## src/rtl/adder_arbiter.sv

```systemverilog
// Round-robin arbiter sharing one signed adder between N requesters.
// Operands are captured on grant; the sum and overflow are registered one cycle later.
module adder_arbiter #(
  parameter int l = 16,
  parameter int N = 3
) (
  input  logic             CLK,
  input  logic             RST,
  input  logic [N-1:0]     Req,
  input  logic [N*l-1:0]   A_in,
  input  logic [N*l-1:0]   B_in,
  output logic [N-1:0]     Grant,
  output logic [N-1:0]     Done,
  output logic [l-1:0]     S,
  output logic             Overflow,
  output logic             Busy
);

  localparam int PW = (N > 2) ? 2 : 1;

  typedef enum logic [1:0] {
    IDLE = 2'd0,
    EXEC = 2'd1,
    DONE = 2'd2
  } state_t;

  state_t                state;
  logic [PW-1:0]         ptr;
  logic [PW-1:0]         win;
  logic [PW-1:0]         w_p0;
  logic signed [l-1:0]   opa_p0;
  logic signed [l-1:0]   opb_p0;
  logic signed [l-1:0]   sum_p1;
  logic                  ovf_p1;
  logic signed [l-1:0]   a_lane [N];
  logic signed [l-1:0]   b_lane [N];

  for (genvar i = 0; i < N; i++) begin : g_lane
    assign a_lane[i] = A_in[i*l +: l];
    assign b_lane[i] = B_in[i*l +: l];
  end

  // First set request at or above the pointer, wrapping modulo N.
  function automatic logic [PW-1:0] rr_pick(input logic [N-1:0] req,
                                            input logic [PW-1:0] p);
    logic [PW-1:0] w;
    logic          found;
    int            idx;
    w     = p;
    found = 1'b0;
    for (int k = 0; k < N; k++) begin
      idx = int'(p) + k;
      if (idx >= N) idx = idx - N;
      if (!found && req[idx]) begin
        found = 1'b1;
        w     = PW'(idx);
      end
    end
    return w;
  endfunction

  function automatic logic [PW-1:0] rr_next(input logic [PW-1:0] w);
    return (int'(w) == N - 1) ? '0 : w + 1'b1;
  endfunction

  function automatic logic [N-1:0] onehot(input logic [PW-1:0] w);
    return N'(1) << w;
  endfunction

  function automatic logic add_ovf(input logic signed [l-1:0] a,
                                   input logic signed [l-1:0] b,
                                   input logic signed [l-1:0] s);
    return (a[l-1] == b[l-1]) && (s[l-1] != a[l-1]);
  endfunction

  assign win = rr_pick(Req, ptr);

  // p0 -> p1: shared adder, carry-out discarded
  assign sum_p1 = opa_p0 + opb_p0;
  assign ovf_p1 = add_ovf(opa_p0, opb_p0, sum_p1);

  always_ff @(posedge CLK or posedge RST) begin
    if (RST) begin
      state    <= IDLE;
      ptr      <= '0;
      w_p0     <= '0;
      opa_p0   <= '0;
      opb_p0   <= '0;
      Grant    <= '0;
      Done     <= '0;
      S        <= '0;
      Overflow <= 1'b0;
      Busy     <= 1'b0;
    end else begin
      case (state)
        IDLE: begin
          Done <= '0;
          if (|Req) begin
            opa_p0 <= a_lane[win];
            opb_p0 <= b_lane[win];
            w_p0   <= win;
            Grant  <= onehot(win);
            Busy   <= 1'b1;
            state  <= EXEC;
          end else begin
            Grant <= '0;
            Busy  <= 1'b0;
          end
        end
        EXEC: begin
          S        <= sum_p1;
          Overflow <= ovf_p1;
          Grant    <= '0;
          Done     <= onehot(w_p0);
          ptr      <= rr_next(w_p0);
          Busy     <= 1'b1;
          state    <= DONE;
        end
        DONE: begin
          // ptr already points past the previous winner here
          Done <= '0;
          if (|Req) begin
            opa_p0 <= a_lane[win];
            opb_p0 <= b_lane[win];
            w_p0   <= win;
            Grant  <= onehot(win);
            Busy   <= 1'b1;
            state  <= EXEC;
          end else begin
            Grant <= '0;
            Busy  <= 1'b0;
            state <= IDLE;
          end
        end
        default: begin
          Grant <= '0;
          Done  <= '0;
          Busy  <= 1'b0;
          state <= IDLE;
        end
      endcase
    end
  end

endmodule

```

## config.mk

```make
export PLATFORM = ihp-sg13g2
export DESIGN_NAME = adder_arbiter
export DESIGN_NICKNAME = d
export VERILOG_FILES = /design/src/rtl/adder_arbiter.sv
export SDC_FILE = /design/constraint.sdc
export NUM_CORES = 1
export LEC_CHECK = 0
export ABC_CLOCK_PERIOD_IN_PS = 1510
export BUFFER_PORTS_ARGS = -buffer_cell sg13g2_buf_1
export CORE_AREA = 25 25 143 146
export CTS_CLUSTER_DIAMETER = 200
export CTS_CLUSTER_SIZE = 7
export DETAILED_ROUTE_END_ITERATION = 16
export DIE_AREA = 0 0 168 171
export MAX_ROUTING_LAYER = Metal4
export PLACE_DENSITY = 0.77
export SYNTH_ARGS = -nofsm -noshare
export SYNTH_HDL_FRONTEND = slang
export SYNTH_SLANG_ARGS = --single-unit
```

## constraint.sdc

```tcl
create_clock -name CLK -period 1.51 [get_ports CLK]
set_input_delay 0.151 -clock CLK [delete_from_list [all_inputs] [get_ports CLK]]
set_output_delay 0.151 -clock CLK [all_outputs]
set_load 0.02 [all_outputs]
```

## ihp-sg13g2_excerpts/config.mk

```make
# Excerpt of ihp-sg13g2/config.mk
# A value set with ?= is a default, which the design's own settings replace.
export DONT_USE_CELLS += \
sg13g2_lgcp_1 \
sg13g2_sighold \
sg13g2_slgcp_1 \
sg13g2_dfrbp_2
export MIN_ROUTING_LAYER    ?= Metal2
export MAX_ROUTING_LAYER    ?= Metal5
```

## ihp-sg13g2_excerpts/tech.lef

```lef
# Excerpt of ihp-sg13g2/lef/sg13g2_tech.lef
LAYER Metal2
  TYPE ROUTING ;
  DIRECTION VERTICAL ;
  PITCH 0.48 ;
  WIDTH 0.20 ;
END Metal2
LAYER Metal3
  TYPE ROUTING ;
  DIRECTION HORIZONTAL ;
  PITCH 0.42 ;
  WIDTH 0.20 ;
END Metal3
LAYER Metal4
  TYPE ROUTING ;
  DIRECTION VERTICAL ;
  PITCH 0.48 ;
  WIDTH 0.20 ;
END Metal4
LAYER Metal5
  TYPE ROUTING ;
  DIRECTION HORIZONTAL ;
  PITCH 0.42 ;
  WIDTH 0.20 ;
END Metal5
# Excerpt of ihp-sg13g2/lef/sg13g2_stdcell.lef
SITE CoreSite
  CLASS CORE ;
  SIZE 0.48 BY 3.78 ;
END CoreSite
```

## ihp-sg13g2_excerpts/setRC.tcl

```tcl
# Excerpt of ihp-sg13g2/setRC.tcl
# Resistance in kohm and capacitance in pF, per um of wire. Final timing uses extracted values instead.
set_layer_rc -layer Metal2 -resistance 2.53519E-03 -capacitance 1.69121E-04
set_layer_rc -layer Metal3 -resistance 1.54329E-03 -capacitance 1.82832E-04
set_layer_rc -layer Metal4 -resistance 6.31424E-04 -capacitance 1.66454E-04
set_layer_rc -layer Metal5 -resistance 6.84051E-04 -capacitance 8.57431E-05
set_wire_rc -signal -resistance 2.07259E-03 -capacitance 1.73072E-04
set_wire_rc -clock -resistance 2.48603E-03 -capacitance 1.44812E-04
```

## ihp-sg13g2_excerpts/cells.lib

```liberty
/* Parts of the Liberty data used for synthesis and timing (excerpt, values as in the source). It
   holds, for a selection of cell families, the type with the most total area after synthesis of run
   1. Some cells of the worst setup path after layout of run 1 are included. Delay tables are given
   for some arcs of that path. Of an arc's conditions, only those that set its delay on the path are
   kept. Further tables are examples, with their first few index points only. Other cells,
   attributes and tables are omitted. */
/* ihp-sg13g2/lib/sg13g2_stdcell_typ_1p20V_25C.lib */
library (sg13g2_stdcell_typ_1p20V_25C) {
  delay_model : table_lookup;
  capacitive_load_unit (1,pf);
  leakage_power_unit : "1pW";
  time_unit : "1ns";
  voltage_unit : "1V";
  nom_temperature : 25;
  nom_voltage : 1.2;
  operating_conditions (sg13g2_stdcell_typ_1p20V_25C) {
    process : 1;
    temperature : 25;
    voltage : 1.2;
  }
  lu_table_template (TIMING_DELAY_7x7ds1) {
    variable_1 : input_net_transition;
    variable_2 : total_output_net_capacitance;
  }
  power_lut_template (passive_POWER_7x1ds1) {
    variable_1 : input_transition_time;
  }
  cell (sg13g2_a21oi_2) {
    area : 14.5152;
    pin (Y) {
      direction : "output";
      function : "!((A1*A2)+B1)";
      timing () {
        related_pin : "B1";
        timing_sense : negative_unate;
        timing_type : combinational;
        when : "(A1 * !A2)";
        cell_rise (TIMING_DELAY_7x7ds1) {
          index_1 ("0.0186, 0.0966, 0.174, 0.3294, 0.6408, 1.263, 2.5074");
          index_2 ("0.001, 0.0468, 0.078, 0.1296, 0.216, 0.36, 0.6");
          values ( \
            "0.0401992, 0.177198, 0.267732, 0.416975, 0.666553, 1.08196, 1.77466", \
            "0.0660543, 0.212434, 0.303201, 0.452871, 0.702881, 1.11871, 1.81278", \
            "0.0811689, 0.246335, 0.338157, 0.487712, 0.737717, 1.15453, 1.84717", \
            "0.101726, 0.305888, 0.406276, 0.560024, 0.810386, 1.22611, 1.91903", \
            "0.129708, 0.396979, 0.519972, 0.694218, 0.957056, 1.37613, 2.06865", \
            "0.166471, 0.522301, 0.680492, 0.899651, 1.20706, 1.66057, 2.36242", \
            "0.214104, 0.6855, 0.900527, 1.18816, 1.58371, 2.13, 2.91472" \
          );
        }
      }
    }
    pin (A1) {
      direction : "input";
      capacitance : 0.00581304;
      rise_capacitance : 0.00575811;
      fall_capacitance : 0.00586796;
    }
    pin (A2) {
      direction : "input";
      capacitance : 0.00608028;
      rise_capacitance : 0.00617136;
      fall_capacitance : 0.0059892;
    }
    pin (B1) {
      direction : "input";
      capacitance : 0.00564011;
      rise_capacitance : 0.00578165;
      fall_capacitance : 0.00549856;
    }
  }
  cell (sg13g2_a221oi_1) {
    area : 14.5152;
    cell_leakage_power : 157.856;
    pin (Y) {
      direction : "output";
      function : "!((A1*A2)+(B1*B2)+C1)";
    }
    pin (A1) {
      direction : "input";
      capacitance : 0.00296655;
      rise_capacitance : 0.00294125;
      fall_capacitance : 0.00299185;
    }
    pin (A2) {
      direction : "input";
      capacitance : 0.00300247;
      rise_capacitance : 0.00305076;
      fall_capacitance : 0.00295419;
    }
    pin (B1) {
      direction : "input";
      capacitance : 0.00292453;
      rise_capacitance : 0.00291621;
      fall_capacitance : 0.00293285;
    }
    pin (B2) {
      direction : "input";
      capacitance : 0.00302059;
      rise_capacitance : 0.00308525;
      fall_capacitance : 0.00295594;
    }
    pin (C1) {
      direction : "input";
      capacitance : 0.0028559;
      rise_capacitance : 0.00293337;
      fall_capacitance : 0.00277843;
    }
  }
  cell (sg13g2_buf_2) {
    area : 9.072;
    pin (X) {
      direction : "output";
      function : "A";
      timing () {
        related_pin : "A";
        timing_sense : positive_unate;
        timing_type : combinational;
        cell_fall (TIMING_DELAY_7x7ds1) {
          index_1 ("0.0186, 0.0966, 0.174, 0.3294, 0.6408, 1.263, 2.5074");
          index_2 ("0.001, 0.0468, 0.078, 0.1296, 0.216, 0.36, 0.6");
          values ( \
            "0.0610477, 0.122568, 0.157706, 0.215185, 0.311077, 0.470558, 0.736255", \
            "0.0973287, 0.160149, 0.195372, 0.252816, 0.348678, 0.508213, 0.773823", \
            "0.121182, 0.185907, 0.221283, 0.278717, 0.374545, 0.533945, 0.799671", \
            "0.154834, 0.224317, 0.259635, 0.317004, 0.4127, 0.572011, 0.837483", \
            "0.200369, 0.278554, 0.314848, 0.371552, 0.466412, 0.625818, 0.890958", \
            "0.25536, 0.348347, 0.386094, 0.442896, 0.537948, 0.696205, 0.961124", \
            "0.323575, 0.436744, 0.478766, 0.539276, 0.635419, 0.794093, 1.05872" \
          );
        }
      }
    }
    pin (A) {
      direction : "input";
      capacitance : 0.00261926;
      rise_capacitance : 0.002663;
      fall_capacitance : 0.00257552;
    }
  }
  cell (sg13g2_dfrbpq_1) {
    area : 48.9888;
    cell_leakage_power : 510.516;
    pin (Q) {
      direction : "output";
      function : "IQ";
    }
    pin (CLK) {
      direction : "input";
      capacitance : 0.00276968;
      rise_capacitance : 0.00296935;
      fall_capacitance : 0.00253673;
      internal_power () {
        rise_power (passive_POWER_7x1ds1) {
          index_1 ("0.0186, 0.0966, 0.174");
          values ( \
            "0.0110468, 0.0106605, 0.0106869" \
          );
        }
      }
    }
    pin (D) {
      direction : "input";
      capacitance : 0.00141962;
      rise_capacitance : 0.00140953;
      fall_capacitance : 0.00142972;
    }
    pin (RESET_B) {
      direction : "input";
      capacitance : 0.00508666;
      rise_capacitance : 0.00509659;
      fall_capacitance : 0.00507838;
    }
    ff (IQ,IQN) {
      clear : "RESET_B'";
      clocked_on : "CLK";
      next_state : "D";
    }
  }
  cell (sg13g2_nand2_1) {
    area : 7.2576;
    cell_leakage_power : 81.2456;
    pin (Y) {
      direction : "output";
      function : "!(A*B)";
    }
    pin (A) {
      direction : "input";
      capacitance : 0.00288593;
      rise_capacitance : 0.00292764;
      fall_capacitance : 0.00284422;
    }
    pin (B) {
      direction : "input";
      capacitance : 0.00297812;
      rise_capacitance : 0.00309603;
      fall_capacitance : 0.0028602;
    }
  }
  cell (sg13g2_nor3_2) {
    area : 16.3296;
    pin (Y) {
      direction : "output";
      function : "!(A+B+C)";
      timing () {
        related_pin : "B";
        timing_sense : negative_unate;
        timing_type : combinational;
        cell_rise (TIMING_DELAY_7x7ds1) {
          index_1 ("0.0186, 0.0966, 0.174, 0.3294, 0.6408, 1.263, 2.5074");
          index_2 ("0.001, 0.0468, 0.078, 0.1296, 0.216, 0.36, 0.6");
          values ( \
            "0.0646975, 0.269395, 0.406645, 0.633352, 1.01275, 1.64505, 2.69874", \
            "0.0892436, 0.298488, 0.43628, 0.663492, 1.04352, 1.67575, 2.72967", \
            "0.103805, 0.324675, 0.46273, 0.689967, 1.07028, 1.70316, 2.75697", \
            "0.121817, 0.374676, 0.516109, 0.744561, 1.12484, 1.75806, 2.81241", \
            "0.144463, 0.459076, 0.61494, 0.853322, 1.23753, 1.87139, 2.92623", \
            "0.178861, 0.584793, 0.771326, 1.04058, 1.44919, 2.09473, 3.1501", \
            "0.233236, 0.762208, 1.00207, 1.33103, 1.8054, 2.50736, 3.5984" \
          );
        }
      }
    }
    pin (A) {
      direction : "input";
      capacitance : 0.00575969;
      rise_capacitance : 0.00569391;
      fall_capacitance : 0.00582547;
    }
    pin (B) {
      direction : "input";
      capacitance : 0.0057518;
      rise_capacitance : 0.00575015;
      fall_capacitance : 0.00575344;
    }
    pin (C) {
      direction : "input";
      capacitance : 0.00557185;
      rise_capacitance : 0.00574315;
      fall_capacitance : 0.00540054;
    }
  }
  cell (sg13g2_o21ai_1) {
    area : 9.072;
    cell_leakage_power : 126.64;
    pin (Y) {
      direction : "output";
      function : "!((A1+A2)*B1)";
    }
    pin (A1) {
      direction : "input";
      capacitance : 0.00337155;
      rise_capacitance : 0.00346418;
      fall_capacitance : 0.00327892;
    }
    pin (A2) {
      direction : "input";
      capacitance : 0.0033406;
      rise_capacitance : 0.00352754;
      fall_capacitance : 0.00315366;
    }
    pin (B1) {
      direction : "input";
      capacitance : 0.00320963;
      rise_capacitance : 0.00329962;
      fall_capacitance : 0.00311964;
    }
  }
  cell (sg13g2_xnor2_1) {
    area : 14.5152;
    cell_leakage_power : 194.767;
    pin (Y) {
      direction : "output";
      function : "!(A^B)";
    }
    pin (A) {
      direction : "input";
      capacitance : 0.00562179;
      rise_capacitance : 0.00565498;
      fall_capacitance : 0.0055886;
    }
    pin (B) {
      direction : "input";
      capacitance : 0.00508831;
      rise_capacitance : 0.00510961;
      fall_capacitance : 0.00506701;
    }
  }
}
```

==> The excerpt's cells in the synthesized netlist of run 1 <==
{ "synth_cells_by_type": {"columns": ["lib_cell", "n", "area_um2"], "rows": [
  ["dfrbpq_1", 62, 3037.3],
  ["o21ai_1", 59, 535.2],
  ["nand2_1", 67, 486.3],
  ["a221oi_1", 31, 450.0],
  ["xnor2_1", 24, 348.4],
  ["a21oi_2", 3, 43.5],
  ["types not in the excerpt (23)", 163, 1502.0],
  ["total", 409, 6402.7]
]} }

==> Slew, load and delay along the final worst setup path of run 1 <==
With extracted wires. A load is pins plus wire; the timer also models wire resistance, so a delay can differ from the table's value at that load.
{ "layout_launch": {"path_type": "register -> register", "launch_clk_at_ns": 0.3253} }
{ "layout_arcs": {"columns": ["lib_cell", "pins", "edges", "input_wire_delay_ns", "in_slew_ns", "fanout", "load_pF", "arc_delay_ns", "t_out_ns"], "rows": [
  ["dfrbpq_2", "CLK -> Q", "rise -> fall", 0.0000, 0.0307, 4, 0.0172, 0.1946, 0.5198],
  ["xnor2_1", "A -> Y", "fall -> fall", 0.0001, 0.0391, 2, 0.0123, 0.1295, 0.6495],
  ["nor3_2", "B -> Y", "fall -> rise", 0.0001, 0.0897, 3, 0.0197, 0.1724, 0.8219],
  ["nor3_1", "B -> Y", "rise -> fall", 0.0003, 0.1576, 1, 0.0064, 0.0880, 0.9102],
  ["or4_2", "A -> X", "fall -> fall", 0.0001, 0.0572, 2, 0.0115, 0.2688, 1.1791],
  ["a21oi_2", "B1 -> Y", "fall -> rise", 0.0002, 0.0647, 3, 0.0138, 0.0954, 1.2746],
  ["o21ai_1", "A2 -> Y", "rise -> fall", 0.0001, 0.0856, 1, 0.0052, 0.0786, 1.3534],
  ["buf_2", "A -> X", "fall -> fall", 0.0001, 0.0632, 4, 0.0192, 0.1064, 1.4598],
  ["a21o_1", "A1 -> X", "fall -> fall", 0.0002, 0.0422, 1, 0.0045, 0.1111, 1.5712],
  ["a221oi_1", "B2 -> Y", "fall -> rise", 0.0000, 0.0321, 1, 0.0041, 0.1403, 1.7116],
  ["a221oi_1", "B1 -> Y", "rise -> fall", 0.0000, 0.1198, 1, 0.0023, 0.0895, 1.8011]
]} }
{ "layout_capture": {"arrival_time_ns": 1.8011, "t_required_ns": 1.7037, "path_slack_ns": -0.0974} }

==> results of run 1 <==
[final cells by class]
class | count | area [µm²] | share of cell area, %
Timing Repair Buffer | 215 | 1630 | 19.6
Clock inverter | 2 | 10.9 | 0.131
Sequential cell | 62 | 3050 | 36.7
Clock buffer | 17 | 392 | 4.71
Inverter | 11 | 59.9 | 0.720
Multi-Input combinational cell | 312 | 3170 | 38.1
[stage by stage]
step | cell area [µm²] | TNS [ns]
after floorplan | 6400 | 0
after global placement | 7620 | 0
after detailed placement | 7640 | -0.409
after CTS | 8250 | -0.0660
after global routing | 8320 | -1.09
final | 8320 | -0.271
[metal layers]
metal / vias up / part of all wire [%]
Metal1: 1915 / -
Metal2: 1604 / 53
Metal3: 112 / 41
Metal4: 0 / 5.5
Metal5: - / 0
[worst register-to-register path: stages (launching register included)]
cell and delay [ns]:
dfrbpq_2 0.19, xnor2_1 0.13, nor3_2 0.17, nor3_1 0.09, or4_2 0.27, a21oi_2 0.10, o21ai_1 0.08, buf_2 0.11
a21o_1 0.11, a221oi_1 0.14, a221oi_1 0.09
[sequential cells by signal (all words and copies together) (netlist names)]
register and cells:
S 16, Done 3, opa_p0 16, Overflow 1, ptr 2, state 2, Busy 1, opb_p0 16
Grant 3, w_p0 2
[synthesized netlist by cell type]
cell      count  area, µm²
or4_1         1       14.5
a21oi_2       3       43.5
nor3_1        9       81.6
nand2_1      67        486
nand2b_1      4       36.3
nand3_1      10       90.7
nand3b_1      5       63.5
and2_1        8       72.6
nor2b_1      29        263
a221oi_1     31        450
or4_2         1       16.3
mux2_1        1       18.1
nor4_2        1       21.8
or3_1         1       12.7
buf_1        23        167
and3_1        2       25.4
a21o_1        7       88.9
o21ai_1      59        535
nor4_1        1       10.9
dfrbpq_1     62       3040
a22oi_1       9       97.6
or2_2         1       10.9
nor2_1       20        145
inv_1        11       59.9
xnor2_1      24        348
or2_1         1       9.07
a21oi_1      12        109
buf_4         1       14.5
xor2_1        5       72.6
[path summary, 6_finish.rpt]
| kind | startpoint | endpoint |
|---|---|---|
| worst max-delay path | opa_p0[7] | S[14] |
| worst min-delay path | A_in[44] | opa_p0[12] |
| worst max register to register | opa_p0[7] | S[14] |
| worst min register to register | S[5] | S[5] |
| max in group asynchronous | RST | opb_p0[8] |
| min in group asynchronous | RST | opb_p0[4] |
[repair_timing]
item / in CTS / in global routing
cloned: 0 / 0
setup buffers: 23 / 7
hold buffers: 0 / 0
gates resized for setup: 9 / 13
endpoints found under the setup margin: 6 / 22
pin swaps: 16 / 22
[where the power goes]
part	internal [mW]	switching, mW
Sequential	3.20	0.407
Combinational	1.31	1.66
Clock	0.800	0.439
Total	5.32	2.50
[kinds of logic after synthesis]
family | after synthesis
mux | 1
buf+inv | 35
simple gates | 161
xor+xnor | 29
flops | 62
compound gates | 121
==> results.ini, run 1 <==
[run_status]
outcome=finished with violations
violations=fanout limit, setup timing

[clocking]
clock-root-buffer=buf_4
clock_latency_ns=0.33
path_clk_slew_ns=0.03
clk_path_buf_depth=2
cts_tree=built
htree_levels=4
cts.sinks=62
cts_buffers=17

[logic_synthesis]
synthCells=409
synthSimpleGateAreaFrac_pct=21.3
synth_compound_area_share_pct=20.7
yosys.area_share.xor_xnor_pct=6.57
synth_fp_nets=510
avgSynthCellArea_um2=15.7
ys_seq_area_share_pct=47.4
synth_mux_area_share_pct=0.283
synth_comb_area_leader=simple AND/OR/NAND/NOR gates
synth.distinct_cells=29
ys_seq_elements=62
yosysWarnings=1
syn_area_um2=6400

[power]
leakage_nw=388
power_mw=7.82
p_per_area_nw_per_um2=940
irDropWorstVdd_mv=24.7

[timing]
setup-violations-final=7
clock.fmax_mhz=622
skew_ns=0.00335
period_share_pct=106
tightest_slew_ns=0.283
hold_slack_ns=0.0151
period_needed_ns=1.61
slew_violations=0
hold_viol=0
drv_fanout=1
relSlewSlack_pct=88.7
setup_slack_ns=-0.0974
rsz0062_at_grt=yes

[critical_path]
path_buf_inv=1
cp_cell_sequence=xnor2_1, nor3_2, nor3_1, or4_2, a21oi_2, o21ai_1, buf_2, a21o_1, a221oi_1, a221oi_1
required_ns=1.70
crit_path_start_kind=register
critPathSlowestCell=or4_2
cp_top_family=simple AND/OR/NAND/NOR gates
crit_top_cell=a221oi_1
path_depth=10
max_stage_delay_ns=0.27
cp.arrival_ns=1.80
r2r_cells=10
r2r_slack_ns=-0.1
cp_max_fo=4
path_class=reg -> reg
crit_path_end_kind=register

[route]
drt-initial-drc-count=216
remaining_drc_errors=0
routedWlPerCell_um=25.6
wl_metal3_mm=6.56
num_vias=3631
dr.pass1.iters=4
ant_nets=0
wl_mm=15.9
wl_metal2_mm=8.44
vias_per_cell=5.87
metal4_wirelength_um=867

[cells_and_area]
final_util_pct=60.6
final_common_cell=buf_1
instances_no_fill=619
area_growth_pct=29.9
fillers=735
finalNetCount=720
antennaDiodeCount=0
drive_gt1_share_pct=9.05
mostFrequentLayoutCells=200 x buf_1, 66 x nand2_1, 59 x o21ai_1

[die]
start_util_pct=46.7
n_tap_cell=0
die_area_um2=28700
die_h_um=171
rows=31
ios=125
core_area_um2=13700
die_width_um=168

[global_routing]
grtUsageTotal_pct=10.4
grt_pass1_wl_mm=23.8
gr-usage-metal4_pct=0
top_usage_layer=Metal2
use_metal3_pct=11.1
antenna_found_initial=0
grt_pass1_vias=3585
overflow=0
use_metal2_pct=19.8
grt_max_degree=17

[placed_design]
hpwl_mm=13.1
dpl_worst_slack_ns=-0.100
place_congestion=0.724
post-place-cells=573
portBuffers=124

[worst_hold_path]
hp-class=in -> reg
hold_depth=3

[flow_run]
maxCapViolCount=0

(Power assumes the default switching activity.)
==> run 2: changes to the inputs <==
--- a/config.mk
+++ b/config.mk
@@ -14,6 +14,7 @@
 export DIE_AREA = 0 0 168 171
 export MAX_ROUTING_LAYER = Metal4
 export PLACE_DENSITY = 0.77
+export RECOVER_POWER = 100
 export SYNTH_ARGS = -nofsm -noshare
 export SYNTH_HDL_FRONTEND = slang
 export SYNTH_SLANG_ARGS = --single-unit
==> run 2 against run 1 <==
Against the previous run: sequential cell count unchanged; maximum frequency shrank 0.16%; the run still ends with fanout limit, setup timing unresolved; clock-buffer cell count unchanged; clock power is essentially flat; sequential share of layout area increased by 0.080 points; wire length barely moved; final area decreased by 0.22%; register-to-register slack barely moved; setup slack worse by 0.0027 ns; global-route usage stayed put.
==> results.ini, run 2 (same netlist as run 1, synthesis figures left out) <==
[clocking]
cts_tree=built
clk_path_buf_depth=2  ; unchanged
cts_buffers=17  ; unchanged
path_clk_slew_ns=0.03  ; about the same
cts.sinks=62  ; unchanged
clock_latency_ns=0.33  ; about the same
hold_buffers=0  ; unchanged
clock-root-buffer=buf_4
htree_levels=4  ; unchanged

[cells_and_area]
antennaDiodeCount=0  ; unchanged
final_common_cell=buf_1
drive_gt1_share_pct=8.24  ; -0.81 points
area_growth_pct=29.6
instances_no_fill=619  ; unchanged
mostFrequentLayoutCells=203 x buf_1, 66 x nand2_1, 59 x o21ai_1
finalNetCount=720  ; unchanged
reg_top3=S x16, opa_p0 x16, opb_p0 x16
fillers=735  ; unchanged

[timing]
period_needed_ns=1.61  ; +0.00265 ns
setup-violations-final=7  ; unchanged
skew_ns=0.00412  ; +0.000767 ns
setup_slack_ns=-0.100  ; -0.00265 ns
slew_violations=0  ; unchanged
rsz0062_at_grt=yes
relSlewSlack_pct=88.6  ; -0.095 points
tightest_slew_ns=0.286  ; +0.00239 ns
drv_fanout=1  ; unchanged
hold_viol=0  ; unchanged
clock.fmax_mhz=621  ; -0.16%
hold_slack_ns=0.0130  ; -0.00201 ns
period_share_pct=107  ; +0.18 points

[route]
num_vias=3623  ; -0.22%
drt-initial-drc-count=232  ; +7.4%
remaining_drc_errors=0  ; unchanged
routedWlPerCell_um=25.6  ; about the same
ant_nets=0  ; unchanged
wl_mm=15.9  ; about the same
vias_per_cell=5.85  ; -0.22%
dr.pass1.iters=4  ; unchanged

[die]
n_tap_cell=0  ; unchanged
die_area_um2=28700  ; unchanged
ios=125  ; unchanged
core_area_um2=13700  ; unchanged
rows=31  ; unchanged
die_h_um=171  ; unchanged
start_util_pct=46.7  ; unchanged
die_width_um=168  ; unchanged

[global_routing]
grt_pass1_wl_mm=23.8  ; unchanged
antenna_found_initial=0  ; unchanged
grt_max_degree=17  ; unchanged
grtUsageTotal_pct=10.4  ; unchanged
overflow=0  ; unchanged
grt_pass1_vias=3585  ; unchanged

[run_status]
violations=fanout limit, setup timing
outcome=finished with violations

[power]
pwr-share-seq_pct=46.2  ; about the same
p_switching_mw=2.50  ; about the same
clkPwrFrac_pct=15.9  ; about the same
power.share.combinational_pct=37.9  ; about the same
p_per_area_nw_per_um2=941  ; +0.11%
leakage_nw=389  ; +0.27%
p_int_mw=5.31  ; -0.13%
irDropWorstVdd_mv=24.7  ; about the same
swShare_pct=32.0  ; about the same

[placed_design]
post-place-cells=573  ; unchanged
hpwl_mm=13.1  ; unchanged
dpl_worst_slack_ns=-0.100  ; unchanged
place_congestion=0.724  ; unchanged
portBuffers=124  ; unchanged

[critical_path]
crit_path_end_kind=register
cp_max_fo=4  ; unchanged
required_ns=1.70  ; about the same
cp.arrival_ns=1.80  ; about the same
crit_path_start_kind=register
path_class=reg -> reg

[flow_run]
maxCapViolCount=0  ; unchanged

[worst_hold_path]
hp-class=in -> reg

run 2: area by class of cell:
class	count	area (µm²)	share of cell area, %
Clock buffer	17	392	4.72
Clock inverter	2	10.9	0.131
Sequential cell	62	3050	36.8
Inverter	11	59.9	0.722
Timing Repair Buffer	215	1620	19.5
Multi-Input combinational cell	312	3160	38.1
run 2: metal layers:
layer   vias up  GRT usage [%]  wire length (µm)
Metal5        -              -                 0
Metal4        0              0               663
Metal3      113           11.1              6550
Metal2     1594           19.8              8640
Metal1     1916              -                 -
run 2: critical path, stage by stage, from the launching register on:
cell and delay [ns]:
dfrbpq_2 0.19, xnor2_1 0.13, nor3_2 0.17, nor3_1 0.09
or4_2 0.27, a21oi_2 0.09, o21ai_1 0.08, buf_2 0.11
a21o_1 0.11, a221oi_1 0.14, a221oi_1 0.09
run 2: metrics by stage:
stage	power [mW]	util [%]	area [µm²]	TNS, ns
floorplan	5.39	-	6400	0
global placement	6.24	55.5	7620	0
detailed placement	6.39	55.7	7640	-0.409
CTS	7.77	60.1	8250	-0.0660
global route	8.33	60.5	8300	-1.64
finish	7.81	60.5	8300	-0.304
run 2: repair_timing:
action	4_1_cts	5_1_grt
pin swaps	16	22
setup buffers	23	7
resized for setup	9	13
setup endpoints to repair	6	22
run 2: final timing paths:
kind / from / to / slack, ns / cells past startpoint
setup / recovery: opa_p0[7] / S[14] / -0.10 / 10
setup reg to reg: opa_p0[7] / S[14] / -0.10 / 10
hold / removal: A_in[44] / opa_p0[12] / 0.01 / 3
hold reg to reg: S[5] / S[5] / 0.28 / 2
min in group asynchronous: RST / opa_p0[12] / 0.32 / 3
max in group asynchronous: RST / opb_p0[8] / 0.78 / 4
run 2: power groups by stage:
| stage | registers, mW | logic, mW | clock network, mW |
|---|---|---|---|
| after floorplan | 3.66 | 1.73 | 0 |
| after global placement | 3.58 | 2.66 | 0 |
| after detailed placement | 3.61 | 2.78 | 0 |
| after CTS | 3.61 | 2.91 | 1.26 |
| after global routing | 3.69 | 3.31 | 1.34 |
| final | 3.61 | 2.96 | 1.24 |
==> run 3: changes to the inputs <==
--- a/config.mk
+++ b/config.mk
@@ -7,14 +7,14 @@
 export LEC_CHECK = 0
 export ABC_CLOCK_PERIOD_IN_PS = 1510
 export BUFFER_PORTS_ARGS = -buffer_cell sg13g2_buf_1
-export CORE_AREA = 25 25 143 146
+export CORE_AREA = 25 25 187 190
 export CTS_CLUSTER_DIAMETER = 200
 export CTS_CLUSTER_SIZE = 7
 export DETAILED_ROUTE_END_ITERATION = 16
-export DIE_AREA = 0 0 168 171
+export DIE_AREA = 0 0 212 215
 export MAX_ROUTING_LAYER = Metal4
-export PLACE_DENSITY = 0.77
 export RECOVER_POWER = 100
+export SETUP_SLACK_MARGIN = 0.2
 export SYNTH_ARGS = -nofsm -noshare
 export SYNTH_HDL_FRONTEND = slang
 export SYNTH_SLANG_ARGS = --single-unit
==> run 3 against run 2 <==
Against the previous run: the flow still finishes with violations (fanout limit, setup timing); sequential share of layout area fell by 2.5 points; register-to-register slack worse by 0.03 ns; clock-buffer cell count increased by 13; highest routed layer unchanged; critical path type unchanged; via count rose by 2.7%; cell count increased by 4.8%; clock power is 85% higher.
==> results.ini, run 3 (same netlist as run 1, synthesis figures left out) <==
[die]
die_width_um=212  ; +26%
core_area_um2=26200  ; +91%
n_tap_cell=0  ; unchanged
die_h_um=215  ; +26%
start_util_pct=24.4  ; -22 points
die_area_um2=45600  ; +59%
rows=43  ; +39%
ios=125  ; unchanged

[global_routing]
use_metal3_pct=7.88  ; -3.2 points
top_usage_layer=Metal2
grt_max_degree=17  ; unchanged
gr-usage-metal4_pct=0.0880  ; +0.088 points
grt_pass1_wl_mm=26.5  ; +11%
grt_pass1_vias=3727  ; +4.0%
use_metal2_pct=14.0  ; -5.8 points
antenna_found_initial=0  ; unchanged
overflow=0  ; unchanged
grtUsageTotal_pct=7.36  ; -3.0 points

[cells_and_area]
drive_gt1_share_pct=8.63  ; +0.39 points
multi_input_area_um2=3170  ; +0.17%
antennaDiodeCount=0  ; unchanged
reg_top3=S x16, opa_p0 x16, opb_p0 x16
seqCellArea_um2=3050  ; -0.24%
fillers=1734  ; +140%
instances_no_fill=649  ; +4.8%
final_common_cell=buf_1
finalNetCount=737  ; +2.4%
area_growth_pct=38.7
mostFrequentLayoutCells=226 x buf_1, 66 x nand2_1, 59 x o21ai_1

[clocking]
htree_levels=4  ; unchanged
path_clk_slew_ns=0.03  ; about the same
clock_latency_ns=0.29  ; -0.04 ns
cts.sinks=62  ; unchanged
cts_buffers=17  ; unchanged
clock-root-buffer=buf_8
cts_tree=built
clk_path_buf_depth=2  ; unchanged

[timing]
period_needed_ns=1.64  ; +0.0261 ns
setup_slack_ns=-0.126  ; -0.0261 ns
setup-violations-final=11  ; +4
tightest_slew_ns=0.299  ; +0.0137 ns
drv_fanout=1  ; unchanged
relSlewSlack_pct=88.1  ; -0.55 points
hold_viol=0  ; unchanged
rsz0062_at_grt=yes
period_share_pct=108  ; +1.7 points
skew_ns=0.00769  ; +0.00357 ns
clock.fmax_mhz=611  ; -1.6%
slew_violations=0  ; unchanged

[critical_path]
cp_cell_sequence=a21oi_2, a221oi_1, buf_1, o21ai_1, a21o_1, a21oi_2, o21ai_1, buf_2, and3_1, o21ai_1, a221oi_1
r2r_cells=11  ; +1
crit_path_start_kind=register
path_buf_inv=2  ; +1
path_class=reg -> reg
required_ns=1.66  ; -0.04 ns
critPathSlowestCell=dfrbpq_2
cp.arrival_ns=1.79  ; about the same
crit_top_cell=o21ai_1
cp_top_family=compound AO/OA/AOI/OAI gates
path_depth=11  ; +1
crit_path_end_kind=register
max_stage_delay_ns=0.20  ; -0.07 ns
cp_max_fo=4  ; unchanged

[run_status]
outcome=finished with violations
violations=fanout limit, setup timing

[worst_hold_path]
hp-class=in -> reg
hold_depth=3  ; unchanged

[placed_design]
post-place-cells=579  ; +1.0%
portBuffers=124  ; unchanged
place_congestion=0.677  ; -6.6%
hpwl_mm=14.7  ; +12%

[route]
drt-initial-drc-count=197  ; -15%
vias_per_cell=5.73  ; -2.0%
remaining_drc_errors=0  ; unchanged
ant_nets=0  ; unchanged
routedWlPerCell_um=27.5  ; +7.6%
metal4_wirelength_um=668  ; +0.75%
wl_metal2_mm=9.73  ; +13%
num_vias=3721  ; +2.7%
wl_mm=17.9  ; +13%
wl_metal3_mm=7.47  ; +14%
dr.pass1.iters=4  ; unchanged

[power]
power_mw=9.00  ; +15%
leakage_nw=1130  ; +190%
irDropWorstVdd_mv=10.8  ; -56%
p_per_area_nw_per_um2=1010  ; +7.6%

[flow_run]
maxCapViolCount=0  ; unchanged

-- run 3: cell count changes in the layout (fill, tap and decap cells not counted), sizes merged --
cell  before  now
buf      232  262
-- run 3: per-layer routing --
metal,part of all wire (%),up-vias
Metal5,0,-
Metal4,3.7,0
Metal3,42,81
Metal2,54,1670
Metal1,-,1970
-- run 3: final cells by class --
class | count | area share (%)
multi-input combinational | 312 | 35.7
sequential | 62 | 34.3
timing repair buffer | 232 | 19.7
clock buffer | 30 | 9.50
inverter | 11 | 0.674
clock inverter | 2 | 0.123
-- run 3: final timing paths --
path,end,from,slack (ns)
max,S[14],opb_p0[1],-0.13
min reg2reg,S[7],S[7],0.28
min in group asynchronous,S[15],RST,0.18
max in group asynchronous,opa_p0[3],RST,0.86
min,opa_p0[12],A_in[44],0.06
max reg2reg,S[14],opb_p0[1],-0.13
-- run 3: metrics by stage --
stage / TNS, ns / instance area [µm²] / setup slack [ns] / util [%] / hold slack (ns)
5_1_grt: -1.68 / 8880 / -0.218 / 33.9 / 0.0362
2_1_floorplan: 0 / 6410 / 0.0279 / - / 0.258
4_1_cts: -0.0212 / 8810 / -0.0167 / 33.6 / 0.0414
6_report: -0.603 / 8880 / -0.126 / 33.9 / 0.0583
3_5_place_dp: -0.0792 / 7650 / -0.0558 / 29.2 / 0.276
3_3_place_gp: 0 / 7650 / 0.00744 / 29.2 / 0.273
-- run 3: timing repair --
| action | 4_1_cts | 5_1_grt |
|---|---|---|
| hold buffers | 0 | 0 |
| gates resized for setup | 18 | 22 |
| pin swaps | 21 | 30 |
| endpoints found under the hold margin | 0 | 0 |
| setup buffers | 32 | 6 |
| endpoints found under the setup margin | 38 | 43 |
-- run 3: report_power, final --
| part | internal, mW | total, mW | switching, mW |
|---|---|---|---|
| combinational | 1.39 | 3.10 | 1.71 |
| sequential | 3.20 | 3.60 | 0.400 |
| clock | 1.68 | 2.30 | 0.619 |
| total | 6.27 | 9.00 | 2.73 |
-- run 3: worst min-delay path: cells and delay by family --
kind,cells,cell delay [ns]
AO/OA/AOI/OAI,1,0.05
buffers and inverters,1,0.05
AND/OR/NAND/NOR,1,0.03
